## config.mk

```make
export PLATFORM = ihp-sg13g2
export DESIGN_NAME = bldc_commutator
export DESIGN_NICKNAME = d
export VERILOG_FILES = /design/src/rtl/bldc_pkg.sv /design/src/rtl/bldc_commutator.sv
export SDC_FILE = /design/constraint.sdc
export NUM_CORES = 1
export LEC_CHECK = 0
export BUFFER_PORTS_ARGS = -buffer_cell sg13g2_buf_2
export CAP_MARGIN = 0
export CORE_ASPECT_RATIO = 1.25
export CORE_MARGIN = 24
export CORE_UTILIZATION = 35
export CTS_CLUSTER_DIAMETER = 200
export CTS_CLUSTER_SIZE = 5
export DETAILED_ROUTE_END_ITERATION = 16
export PLACE_DENSITY = 0.53
export RECOVER_POWER = 50
export SLEW_MARGIN = 0
export SYNTH_ARGS = -nofsm -noshare
export SYNTH_HDL_FRONTEND = slang
export SYNTH_SLANG_ARGS = --single-unit
```

## constraint.sdc

```tcl
create_clock -name CLK -period 1.5 [get_ports CLK]
set_input_delay 0.075 -clock CLK [delete_from_list [all_inputs] [get_ports CLK]]
set_output_delay 0.075 -clock CLK [all_outputs]
set_load 0.1 [all_outputs]
```

## src/rtl/bldc_pkg.sv

```systemverilog
`default_nettype none
// ============================================================================
//  Module      : bldc_pkg
//  Description : Shared types and helpers for the six-step BLDC commutator.
//                Holds the controller state encoding, the sector and leg
//                constants, the hall-code decoder and the commutation table.
//                Gate vectors are ordered {C,B,A}, so leg A is bit 0.
//  Revision    : 1.0  initial release
// ============================================================================
package bldc_pkg;

  typedef enum logic [1:0] {
    ST_IDLE     = 2'd0,
    ST_DEADTIME = 2'd1,
    ST_DRIVE    = 2'd2
  } state_e;

  localparam logic [2:0] C_SECTOR_A = 3'd0;
  localparam logic [2:0] C_SECTOR_B = 3'd1;
  localparam logic [2:0] C_SECTOR_C = 3'd2;
  localparam logic [2:0] C_SECTOR_D = 3'd3;
  localparam logic [2:0] C_SECTOR_E = 3'd4;
  localparam logic [2:0] C_SECTOR_F = 3'd5;

  localparam logic [2:0] C_LEG_NONE = 3'b000;
  localparam logic [2:0] C_LEG_A    = 3'b001;
  localparam logic [2:0] C_LEG_B    = 3'b010;
  localparam logic [2:0] C_LEG_C    = 3'b100;

  typedef struct packed {
    logic       valid;
    logic [2:0] sector;
  } hall_dec_t;

  // Hall code {h1,h2,h3} to sector. 000 and 111 are reported invalid.
  function automatic hall_dec_t hall_to_sector(input logic [2:0] hall);
    hall_dec_t r;
    r.valid  = 1'b1;
    r.sector = C_SECTOR_A;
    case (hall)
      3'b101:  r.sector = C_SECTOR_A;
      3'b100:  r.sector = C_SECTOR_B;
      3'b110:  r.sector = C_SECTOR_C;
      3'b010:  r.sector = C_SECTOR_D;
      3'b011:  r.sector = C_SECTOR_E;
      3'b001:  r.sector = C_SECTOR_F;
      default: r.valid  = 1'b0;
    endcase
    return r;
  endfunction

  // Returns {gate_h, gate_l}. Exactly one high leg and one different low leg
  // for every legal sector; all-off for anything else.
  function automatic logic [5:0] gate_table(input logic [2:0] sector, input logic dir);
    logic [2:0] h;
    logic [2:0] l;
    h = C_LEG_NONE;
    l = C_LEG_NONE;
    if (dir) begin
      case (sector)
        C_SECTOR_A: begin h = C_LEG_A; l = C_LEG_B; end
        C_SECTOR_B: begin h = C_LEG_A; l = C_LEG_C; end
        C_SECTOR_C: begin h = C_LEG_B; l = C_LEG_C; end
        C_SECTOR_D: begin h = C_LEG_B; l = C_LEG_A; end
        C_SECTOR_E: begin h = C_LEG_C; l = C_LEG_A; end
        C_SECTOR_F: begin h = C_LEG_C; l = C_LEG_B; end
        default:    begin h = C_LEG_NONE; l = C_LEG_NONE; end
      endcase
    end else begin
      case (sector)
        C_SECTOR_A: begin h = C_LEG_B; l = C_LEG_A; end
        C_SECTOR_B: begin h = C_LEG_C; l = C_LEG_A; end
        C_SECTOR_C: begin h = C_LEG_C; l = C_LEG_B; end
        C_SECTOR_D: begin h = C_LEG_A; l = C_LEG_B; end
        C_SECTOR_E: begin h = C_LEG_A; l = C_LEG_C; end
        C_SECTOR_F: begin h = C_LEG_B; l = C_LEG_C; end
        default:    begin h = C_LEG_NONE; l = C_LEG_NONE; end
      endcase
    end
    return {h, l};
  endfunction

endpackage
`default_nettype wire

```

## src/rtl/bldc_commutator.sv

```systemverilog
`default_nettype none
// ============================================================================
//  Module      : bldc_commutator
//  Description : Six-step BLDC commutation stage. Decodes debounced hall
//                codes into sectors, drives one high-side and one low-side
//                gate from the dir-selected table, inserts an all-off dead
//                time on every sector/direction change and on start-up, and
//                forces all gates off on disable, fault or invalid hall code.
//                High-side gates are chopped by pwm_in combinationally.
//  Ports       : CLK, reset_n (async, active-low)
//                enable, dir, hall[2:0], fault_n, pwm_in   -- inputs
//                inh[2:0], inl[2:0] {C,B,A}, sector[2:0],
//                hall_error, stall                         -- outputs
//  Config      : define BLDC_STALL_DETECT_EN to enable the stall detector
//                (STALL_CYCLES without a sector change -> sticky stall).
//  Revision    : 1.0  initial release
// ============================================================================
module bldc_commutator
  import bldc_pkg::*;
#(
  parameter int unsigned DEAD_TIME    = 32,          // 1..255
  parameter int unsigned STALL_CYCLES = 16_000_000
) (
  input  logic       CLK,
  input  logic       reset_n,
  input  logic       enable,
  input  logic       dir,
  input  logic [2:0] hall,
  input  logic       fault_n,
  input  logic       pwm_in,
  output logic [2:0] inh,
  output logic [2:0] inl,
  output logic [2:0] sector,
  output logic       hall_error,
  output logic       stall
);

  localparam logic [7:0] C_DT_LOAD = 8'(DEAD_TIME - 1);

  state_e     state_q, state_d;
  logic [2:0] sector_q, sector_d;
  logic       dir_q, dir_d;
  logic [7:0] cnt_q, cnt_d;
  logic [2:0] gate_h_q, gate_h_d;
  logic [2:0] gate_l_q, gate_l_d;
  logic       hall_err_q;

  hall_dec_t  dec;
  logic       change_evt;
  logic       force_idle;
  logic       start_ok;
  logic       stall_flag;
  logic       stall_hit;

  assign dec        = hall_to_sector(hall);
  assign change_evt = dec.valid && ((dec.sector != sector_q) || (dir != dir_q));
  assign force_idle = !enable || !fault_n || !dec.valid || stall_hit;
  assign start_ok   = enable && fault_n && dec.valid && !stall_flag;

`ifdef BLDC_STALL_DETECT_EN
  localparam logic [23:0] C_STALL_LAST = 24'(STALL_CYCLES - 1);

  logic [23:0] stall_cnt_q, stall_cnt_d;
  logic        stall_q, stall_d;

  // Only a running controller can stall; the count restarts on any change.
  assign stall_hit = (state_q != ST_IDLE) && (stall_cnt_q == C_STALL_LAST);

  always_comb begin
    stall_cnt_d = stall_cnt_q;
    stall_d     = stall_q;
    if ((state_q == ST_IDLE) || change_evt) begin
      stall_cnt_d = '0;
    end else if (stall_cnt_q != '1) begin
      stall_cnt_d = stall_cnt_q + 24'd1;
    end
    // Sticky until the run request is withdrawn.
    if (!enable) begin
      stall_d = 1'b0;
    end else if (stall_hit) begin
      stall_d = 1'b1;
    end
  end

  always_ff @(posedge CLK or negedge reset_n) begin
    if (!reset_n) begin
      stall_cnt_q <= '0;
      stall_q     <= 1'b0;
    end else begin
      stall_cnt_q <= stall_cnt_d;
      stall_q     <= stall_d;
    end
  end

  assign stall_flag = stall_q;
`else
  assign stall_hit  = 1'b0;
  assign stall_flag = 1'b0;
`endif

  // Next-state logic. Priority: forced IDLE > change event > dead-time count.
  always_comb begin
    state_d  = state_q;
    sector_d = sector_q;
    dir_d    = dir_q;
    cnt_d    = cnt_q;
    gate_h_d = gate_h_q;
    gate_l_d = gate_l_q;

    case (state_q)
      ST_IDLE: begin
        gate_h_d = '0;
        gate_l_d = '0;
        cnt_d    = '0;
        if (start_ok) begin
          sector_d = dec.sector;
          dir_d    = dir;
          cnt_d    = C_DT_LOAD;
          state_d  = ST_DEADTIME;
        end
      end

      ST_DEADTIME, ST_DRIVE: begin
        if (force_idle) begin
          state_d  = ST_IDLE;
          gate_h_d = '0;
          gate_l_d = '0;
          cnt_d    = '0;
        end else if (change_evt) begin
          // Also restarts a dead time already in progress.
          sector_d = dec.sector;
          dir_d    = dir;
          gate_h_d = '0;
          gate_l_d = '0;
          cnt_d    = C_DT_LOAD;
          state_d  = ST_DEADTIME;
        end else if (state_q == ST_DEADTIME) begin
          if (cnt_q == 8'd0) begin
            state_d              = ST_DRIVE;
            {gate_h_d, gate_l_d} = gate_table(sector_q, dir_q);
          end else begin
            cnt_d = cnt_q - 8'd1;
          end
        end
      end

      default: begin
        state_d  = ST_IDLE;
        gate_h_d = '0;
        gate_l_d = '0;
        cnt_d    = '0;
      end
    endcase
  end

  always_ff @(posedge CLK or negedge reset_n) begin
    if (!reset_n) begin
      state_q    <= ST_IDLE;
      sector_q   <= '0;
      dir_q      <= 1'b0;
      cnt_q      <= '0;
      gate_h_q   <= '0;
      gate_l_q   <= '0;
      hall_err_q <= 1'b0;
    end else begin
      state_q    <= state_d;
      sector_q   <= sector_d;
      dir_q      <= dir_d;
      cnt_q      <= cnt_d;
      gate_h_q   <= gate_h_d;
      gate_l_q   <= gate_l_d;
      hall_err_q <= !dec.valid;
    end
  end

  assign inh        = gate_h_q & {3{pwm_in}};
  assign inl        = gate_l_q;
  assign sector     = sector_q;
  assign hall_error = hall_err_q;
  assign stall      = stall_flag;

endmodule
`default_nettype wire

```

* After elaboration in Yosys (flattened, before gate mapping)
Index checks and enable logic that the tools add are counted.
Word-level totals: bits in registers 21, input port bits 9, output and inout bits 11, logic and storage cells 91
Cells by class: add/sub/neg operators 1, eq/ne operators 21, muxes and demuxes 36, bitwise gates (word level) 1, reductions and logical operators 25
Operators by type and width (count):
- $mux 3 | 15
- $mux 8 | 4
- $pmux 3 s3 | 2
- $pmux 8 s2 | 1
- $eq 3x3->1 const B | 5
- $pmux 3 s5 | 1
- $reduce_or 2->1 | 7
- $eq 3x2->1 const B | 4
- $ne 4x4->1 const B | 3
- $mux 2 | 5
- $logic_not 8->1 | 1
- $sub 8x1->8 const B | 1
- $eq 3x1->1 const B | 2
- $ne 2x2->1 const B | 3
- $pmux 3 s2 | 1
- $reduce_or 6->1 | 1
- $mux 5 | 1
- $mux 1 | 4
- $pmux 2 s2 | 1
- $reduce_and 2->1 | 2
- $reduce_and 4->1 | 1
- $and 3x3->3 | 1
- $logic_and 1x1->1 | 3
- $logic_not 1->1 | 3
- 10 further kinds | 12

* Logic depth before layout (Yosys ltp)
Gate-level depths: netlist of the first run.
depth after elaboration 9, gate-level depth with buffers 9, mapped depth without buffers 6

* Least setup slack after synthesis of the first run
No wires, ideal clock.
kind reg-to-reg, start register sector_q[0] (netlist: sector[0]), end register sector_q[1] (netlist: sector[1]), setup time 122 ps, arrival 1637 ps, data required time 1378 ps, path slack -259 ps, cell stages (with the launch flop) 9, path buffers 2, period minus slack after synthesis 1759 ps, path through dfrbpq_1 buf_4 nand2_1 mux2_1 a221oi_1 buf_4 a21oi_2 o21ai_1 mux2_1
On the way: word-level cells in the longest chain between the ends 5
Ends and longest elaborated chain:
- from (decl) | RTL line bldc_commutator.sv:41 | logic [2:0] sector_q, sector_d;
- from (signal assigned) | RTL line bldc_commutator.sv:167 | sector_q <= sector_d;
- $ne 3x3->1 | RTL line bldc_commutator.sv:56 | assign change_evt = dec.valid && ((dec.sector != sector_q) || (dir != dir_q));
- $logic_or 1x1->1 | RTL line bldc_commutator.sv:56
- $logic_and 1x1->1 | RTL line bldc_commutator.sv:56
- $ne 2x2->1 (no source line)
- $reduce_and 4->1 (no source line)
Every way passes these cells. A chain may end at the register's enable or synchronous reset.

* Worst setup path after layout of the first run
start register sector_q[0] (netlist: sector[0]), end register gate_l_q[2] (netlist: inl[2])
On the way: word-level cells in the longest chain between the ends 9, elaborated cells on any way between the ends 26, classes of those cells eq/ne: 8; mux: 8; reduce/logical: 10
Ends and longest elaborated chain:
- $eq 3x1->1 (tied with other cells) | RTL line bldc_pkg.sv:60, bldc_pkg.sv:70
- $reduce_or 2->1 (no source line)
- $pmux 3 s3, on equally long branches | RTL line bldc_pkg.sv:70, bldc_pkg.sv:60
- $mux 3 | RTL line bldc_pkg.sv:59 | if (dir) begin
- $mux 3 | RTL line bldc_commutator.sv:138 | if (cnt_q == 8'd0) begin
- $mux 3 | RTL line bldc_commutator.sv:137 | end else if (state_q == ST_DEADTIME) begin
- $mux 3 | RTL line bldc_commutator.sv:129 | end else if (change_evt) begin
- $mux 3 | RTL line bldc_commutator.sv:124 | if (force_idle) begin
- $mux 3 | RTL line bldc_commutator.sv:110 | case (state_q)
- to (signal assigned) | RTL line bldc_commutator.sv:171 | gate_l_q <= gate_l_d;
- to (decl) | RTL line bldc_commutator.sv:45 | logic [2:0] gate_l_q, gate_l_d;
Several ways; a longest one is shown, not always the timed one. The select of a mux whose other input is x is not followed.

==> results of run 1 <==
## power by group
group	internal [W]	switching, W	total (W)
logic	0.000108	0.000177	0.000285
clock network	0.000129	0.000133	0.000262
registers	0.000796	0.0000262	0.000822
total	0.00103	0.000336	0.00137
## sequential cells by signal, summed over array words and instances, names as in the netlist
| signal | flops |
|---|---|
| inl | 3 |
| dir_q | 1 |
| sector | 3 |
| cnt_q | 8 |
| state_q | 2 |
| gate_h_q | 3 |
| hall_error | 1 |
## layer usage
metal   vias up  track usage  wire (um)
Metal1      611            -          -
Metal2      530       0.0999       2590
Metal3       13       0.0587       1940
Metal4        0            0         44
Metal5        -            0          0
## layout make-up
type                       instances  area, sq um  share of cell area
clock buffer                       5         72.6              0.0276
inverter                           4         21.8             0.00829
tie                                1         7.26             0.00276
clock inverter                     3         16.3             0.00622
timing repair buffer              34          274               0.104
multi-input combinational        117         1200               0.457
sequential                        21         1030               0.394
## metrics by stage
step / total power [W] / cell area [sq um] / utilization / setup WS [ns]
finish: 0.00137 / 2630 / 0.411 / 0.126
global route: 0.00144 / 2630 / 0.411 / -0.0125
CTS: 0.00138 / 2630 / 0.411 / 0.0134
detailed placement: 0.00112 / 2540 / 0.398 / -0.0318
global placement: 0.00111 / 2540 / 0.398 / 0.0314
floorplan: 0.00106 / 2400 / - / -0.0469
## cell usage in the layout, fill, tap and decap left out, drive strengths merged
master,Yosys,layout
a21o,2,2
xnor2,2,2
dfrbpq,21,21
and2,3,3
nand2,13,13
or3,2,2
nor4,1,1
a22oi,3,3
a21oi,9,9
nand3,3,3
a221oi,2,2
tielo,1,1
mux2,9,9
o21ai,22,22
nand2b,7,7
or4,1,1
or2,1,1
nor2b,9,9
xor2,2,2
nand3b,1,1
and3,2,2
nand4,2,2
and4,2,2
inv,4,7
buf,11,39
nor3,8,8
nor2,11,11
## repair_timing
action | in CTS | in global routing
setup endpoints to repair | 0 | 15
gates resized for setup | 0 | 0
setup buffers | 0 | 1
hold endpoints to repair | 0 | 0
## kinds of logic (layout without fill, tap and decap cells)
logic type,after synthesis,count (layout),synth area share
and+or+nand+nor,66,66,0.253
buffers and inverters,15,46,0.0603
DFF,21,21,0.433
muxes,9,9,0.0695
xor gates and xnor gates,4,4,0.0244
AOI/OAI and AO/OA,38,38,0.157
other,1,1,0.00305
## worst paths after layout
path / start / end / slack, ns / cells past startpoint
max reg2reg: sector[0] / inl[2] / 0.13 / 8
min: enable / state_q[0] / 0.07 / 3
min reg2reg: inl[0] / inl[0] / 0.28 / 2
max in group asynchronous: reset_n / cnt_q[4] / 0.97 / 2
min in group asynchronous: reset_n / sector[0] / 0.22 / 1
max: sector[0] / inl[2] / 0.13 / 8
## Yosys cell counts (all sizes together) (2+ instances only)
master,count,area [sq um]
nand2b,7,63.5
nor2,11,83.5
nand3,3,27.2
and2,3,27.2
xor2,2,29.0
nor3,8,72.6
a221oi,2,29.0
nand2,13,94.3
and4,2,29.0
mux2,9,165
a21o,2,25.4
or3,2,27.2
and3,2,25.4
o21ai,22,200
xnor2,2,29.0
nand4,2,21.8
buf,11,122
inv,4,21.8
dfrbpq,21,1030
a21oi,9,87.1
a22oi,3,32.5
nor2b,9,81.6
## critical path: stages (launching register included)
cell      delay, ns
dfrbpq_2       0.22
or2_1          0.11
mux2_1         0.11
a221oi_1       0.15
buf_2          0.13
buf_1          0.09
nand2_1        0.07
or4_1          0.24
o21ai_1        0.11
==> flow_summary.yaml, run 1 <==
global_routing:
  track_usage: 0.0386
  grt_max_degree: 9
  antenna_found_initial: 0
  overflow: 0
  grt_pass1_wl_um: 7280
  grt_pass1_vias: 1181
worst_setup_path:
  crit_required_ns: 1.56
  cp.arrival_ns: 1.44
  worstSetupPathType: "reg2reg"
  cp_max_fo: 6
  end_kind: "flop"
  start_kind: "flop"
cts:
  h-tree-depth: 2
  holdBufCountCts: 0
  clk_pin_slew_worst_paths_ns: 0.05
  cts-root-buf: "buf_4"
  cts_tree: "done"
  cts_buffers: 5
  cts_sinks: 21
  cts_max_path_buffers: 2
  clkLatencyLatePin_ns: 0.19
die:
  initial_core_util: 0.372
  die-width_um: 122
  tap_cells: 0
  die_area_sq_mm: 0.0171
  rows: 23
  core-area_sq_mm: 0.00638
  io_pins: 20
  die_height_um: 140
detailed_routing:
  viasPerCell: 6.24
  first_iter_violations: 112
  ant_nets: 0
  first_pass_iters: 4
  route.detailed.drc: 0
  drt_wl_total_um: 4580
  vias: 1154
  wl_per_cell_um: 24.7
timing:
  drv_fanout: 0
  slew_violations: 0
  fin_setup_tns_ns: 0
  hold_viol: 0
  slew_headroom: 0.831
  holdWs_ns: 0.0740
  max_freq_mhz: 728
  finClkSkew_ns: 0.00551
  worstMarginPinSlew_ns: 0.425
  min_period_ns: 1.37
  setup_violations: 0
  min_period_over_period: 0.916
place:
  finalWeightedCongestion: 0.475
  dp.cells: 176
  hpwl_um: 3530
  io_buffer_count: 18
synth:
  synth.distinct_cells: 33
  yosysSeqAreaShare: 0.433
  ys_ff_latch: 21
  postSynthAreaPerCell_sq_um: 15.4
  synth_flop_cell: "dfrbpq_1"
  yosysWarnings: 1
  synthCells: 154
  syn-num-nets: 163
  synth_area_sq_mm: 0.00238
cells_and_area:
  area_delta_synth_final_pct: 10.5
  final_layout_size_suffix_gt1_frac: 0.151
  stdcell_count: 185
  antenna_cells: 0
  nFillCells: 414
  fin_nets: 193
worst_hold_path:
  hp-class: "in2reg"
power_and_ir_drop:
  p_leak_nw: 243
  ir_drop_uv: 2820
  power_density_mw_per_mm2: 521
flow_run:
  cap_violations: 0
run_status:
  outcome: "finished clean"
No activity file was read; power rests on OpenSTA's default activity.
==> run 2, diff against run 1 <==
- clock period: 1.5 -> 1.74 ns (I/O delays scaled with it)
==> flow_summary.yaml, run 2 (synthesis gave the netlist of run 1 again) <==
run_status:
  outcome: "finished clean"
cells_and_area:
  stdcell_count: 181
  fin_nets: 189
  final_area_sq_mm: 0.00259
  layout_commonest_cell: "o21ai_1"
  layout_common_cells: "o21ai_1 (22), dfrbpq_1 (20), buf_1 (18)"
  area_delta_synth_final_pct: 8.78
  final_layout_size_suffix_gt1_frac: 0.122
  largest_reg_flops: 8
  antenna_cells: 0
  top_register: "cnt_q"
timing:
  rsz0062_at_grt: "no"
  worstMarginPinSlew_ns: 0.433
  min_period_ns: 1.45
  slew_violations: 0
  max_freq_mhz: 688
  min_period_over_period: 0.835
  fin_setup_tns_ns: 0
  hold_viol: 0
  slew_headroom: 0.827
  setup_violations: 0
  holdWs_ns: 0.0876
  drv_fanout: 0
  finClkSkew_ns: 0.00328
worst_setup_path:
  cp_max_fo: 6
  crit_required_ns: 1.82
  cp.arrival_ns: 1.53
  end_kind: "flop"
  start_kind: "flop"
  worstSetupPathType: "reg2reg"
die:
  io_pins: 20
  tap_cells: 0
  core-area_sq_mm: 0.00638
  die_area_sq_mm: 0.0171
  die-width_um: 122
  die_height_um: 140
  initial_core_util: 0.372
  rows: 23
power_and_ir_drop:
  p_leak_nw: 248
  power_density_mw_per_mm2: 453
  ir_drop_uv: 3290
place:
  io_buffer_count: 18
  dp.cells: 173
  placed_area_sq_mm: 0.00251
  finalWeightedCongestion: 0.486
  hpwl_um: 3460
cts:
  clk_pin_slew_worst_paths_ns: 0.04
  h-tree-depth: 2
  cts-root-buf: "buf_4"
  cts_resized: 0
  clkLatencyLatePin_ns: 0.19
  cts_buffers: 5
  post-cts-setup-buffers: 0
  holdBufCountCts: 0
  cts_max_path_buffers: 2
  cts_sinks: 21
  cts_tree: "done"
global_routing:
  overflow: 0
  metal4_usage: 0
  gr-usage-metal2: 0.0939
  grt_pass1_wl_um: 6850
  busiest_layer: "Metal2"
  track_usage: 0.0366
  grt_pass1_vias: 1119
  grt_max_degree: 9
  antenna_found_initial: 0
  use_metal3: 0.0563
detailed_routing:
  first_iter_violations: 74
  viasPerCell: 6.27
  ant_nets: 0
  drt_wl_total_um: 4370
  wl_per_cell_um: 24.1
  wl_metal3_um: 1890
  vias: 1135
  route.detailed.drc: 0
  wl_metal4_um: 86
  metal2_length_um: 2390
  first_pass_iters: 4
worst_hold_path:
  hp-class: "in2reg"
flow_run:
  cap_violations: 0
[run 2: changes by cell type in the layout (fill, tap and decap cells not counted)]
| cell | previous run | this run |
|---|---|---|
| buf_1 | 19 | 18 |
| buf_2 | 15 | 12 |
| dfrbpq_1 | 18 | 20 |
| dfrbpq_2 | 3 | 1 |
| nand2_1 | 12 | 13 |
| nand2_2 | 1 | 0 |
[run 2: worst max-delay path: stages, from the launching register on]
cell      delay, ns
dfrbpq_1       0.24
nor2b_1        0.06
or3_1          0.14
a221oi_1       0.13
buf_1          0.18
a21oi_2        0.08
o21ai_1        0.28
mux2_1         0.23
[run 2: path summary, 6_finish.rpt]
kind,startpoint,to,slack [ns],cells after the start
max reg2reg,sector[1],sector[1],0.29,7
max in group asynchronous,reset_n,cnt_q[2],1.24,2
min in group asynchronous,reset_n,sector[0],0.20,1
max,sector[1],sector[1],0.29,7
min reg2reg,gate_h_q[0],gate_h_q[0],0.28,2
min,enable,state_q[0],0.09,3
[run 2: final cells by class]
type	instances	area [sq um]
Clock buffer	5	72.6
Fill cell	410	3800
Inverter	4	21.8
Clock inverter	3	16.3
Sequential cell	21	1030
Timing Repair Buffer	30	240
Tie cell	1	7.26
Multi-Input combinational cell	117	1200
[run 2: per-stage QoR]
stage	total power, W	worst slack, ns	util
after floorplan	0.000910	0.0854	-
after global placement	0.000949	0.258	0.393
after detailed placement	0.000956	0.189	0.393
after CTS	0.00118	0.284	0.407
after global routing	0.00122	0.131	0.405
final	0.00117	0.287	0.405
[run 2: metal layers]
layer	share of wire	vias up
Metal1	-	604
Metal2	0.55	508
Metal3	0.43	21
Metal4	0.020	2
Metal5	0	-
[run 2: report_power, final]
part / internal [W] / switching, W / total [W]
Combinational: 0.0000894 / 0.000155 / 0.000244
Clock: 0.000111 / 0.000112 / 0.000223
Sequential: 0.000685 / 0.0000187 / 0.000703
Total: 0.000885 / 0.000285 / 0.00117
==> run 3, diff against run 2 <==
- clock period: 1.74 -> 1.4 ns (I/O delays scaled with it)
==> flow_summary.yaml, run 3 (synthesis gave the netlist of run 1 again) <==
global_routing:
  busiest_layer: "Metal2"
  antenna_found_initial: 0
  grt_max_degree: 9
  grt_pass1_wl_um: 6900
  overflow: 0
  grt_pass1_vias: 1085
  metal4_usage: 0
  use_metal3: 0.0533
  track_usage: 0.0373
  gr-usage-metal2: 0.101
cts:
  cts_tree: "done"
  cts_max_path_buffers: 2
  cts_sinks: 21
  clk_pin_slew_worst_paths_ns: 0.04
  cts-root-buf: "buf_4"
  cts_buffers: 5
  h-tree-depth: 2
  clkLatencyLatePin_ns: 0.19
  holdBufCountCts: 0
timing:
  fin_setup_tns_ns: 0
  setup_violations: 0
  holdWs_ns: 0.0749
  max_freq_mhz: 747
  worstMarginPinSlew_ns: 0.423
  slew_headroom: 0.831
  slew_violations: 0
  min_period_over_period: 0.956
  finClkSkew_ns: 0.00236
  layout_setup_ws_ns: 0.0617
  rsz0062_at_grt: "yes"
  hold_viol: 0
  min_period_ns: 1.34
  drv_fanout: 0
place:
  finalWeightedCongestion: 0.468
  hpwl_um: 3520
  placed_area_sq_mm: 0.00256
  dp.cells: 179
  dp_slack_ns: -0.0121
  io_buffer_count: 18
cells_and_area:
  layout_common_cells: "o21ai_1 (22), buf_1 (22), dfrbpq_1 (18)"
  largest_reg_flops: 8
  final_area_sq_mm: 0.00268
  top_register: "cnt_q"
  nFillCells: 417
  final_layout_size_suffix_gt1_frac: 0.163
  area_delta_synth_final_pct: 12.7
  final-seq-area_sq_mm: 0.00103
  antenna_cells: 0
  stdcell_count: 190
  fin_nets: 198
  multiInputGateArea_sq_mm: 0.00121
die:
  core-area_sq_mm: 0.00638
  rows: 23
  tap_cells: 0
  initial_core_util: 0.372
  die_area_sq_mm: 0.0171
  die_height_um: 140
  die-width_um: 122
  io_pins: 20
run_status:
  outcome: "finished clean"
worst_hold_path:
  hp-class: "in2reg"
detailed_routing:
  first_iter_violations: 83
  drt_wl_total_um: 4430
  viasPerCell: 6.03
  wl_per_cell_um: 23.3
  vias: 1146
  ant_nets: 0
  route.detailed.drc: 0
  first_pass_iters: 4
worst_setup_path:
  end_kind: "flop"
  reg2reg_slack_ns: 0.06
  start_kind: "flop"
  cp_max_fo: 8
  worstSetupPathType: "reg2reg"
  cp.arrival_ns: 1.41
  crit_required_ns: 1.47
power_and_ir_drop:
  swShare: 0.240
  p_int_w: 0.00111
  p_leak_nw: 240
  ir_drop_uv: 3740
  power_density_mw_per_mm2: 546
  switchingPower_w: 0.000351
  p_clk_frac: 0.185
  combPwrFrac: 0.212
  p_seq_frac: 0.603
flow_run:
  cap_violations: 0
-- run 3: per-stage QoR --
step           power [W]   util
2_1_floorplan    0.00114      -
3_3_place_gp     0.00119  0.401
3_5_place_dp     0.00120  0.401
4_1_cts          0.00147  0.415
5_1_grt          0.00153  0.419
6_report         0.00146  0.419
-- run 3: worst paths after layout --
check / start / endpoint / cells past startpoint
setup / recovery: sector[0] / sector[2] / 8
hold / removal: enable / state_q[0] / 3
setup reg to reg: sector[0] / sector[2] / 8
hold reg to reg: gate_h_q[2] / gate_h_q[2] / 2
max in group asynchronous: reset_n / cnt_q[0] / 2
min in group asynchronous: reset_n / hall_error / 1
-- run 3: layer usage --
metal / up-vias / routed length, um / share of wire
Metal1: 624 / - / -
Metal2: 501 / 2610 / 0.59
Metal5: - / 0 / 0
Metal4: 0 / 55 / 0.012
Metal3: 21 / 1770 / 0.40
-- run 3: critical path: stages (launching register included) --
cell,delay [ns]
dfrbpq_2,0.22
or2_1,0.11
mux2_1,0.11
a221oi_1,0.14
buf_2,0.16
a21oi_2,0.08
o21ai_1,0.12
buf_2,0.13
mux2_1,0.16
-- run 3: cell type report --
type / instances / area share
repair buffers: 39 / 0.117
multi-input cells: 117 / 0.453
inverters: 4 / 0.00813
clock inverters: 3 / 0.00610
flip-flops and latches: 21 / 0.386
tie cells: 1 / 0.00271
clock buffers: 5 / 0.0271
-- run 3: timing repair --
item                       in CTS  in global routing
setup endpoints to repair       0                  5
gates resized for setup         0                  1
setup buffers                   0                  3
-- run 3: power by group through the flow --
stage	logic, W	registers [W]	clock network [W]
floorplan	0.000206	0.000935	0
global placement	0.000298	0.000890	0
detailed placement	0.000304	0.000891	0
CTS	0.000305	0.000881	0.000281
global route	0.000336	0.000886	0.000305
finish	0.000311	0.000882	0.000270
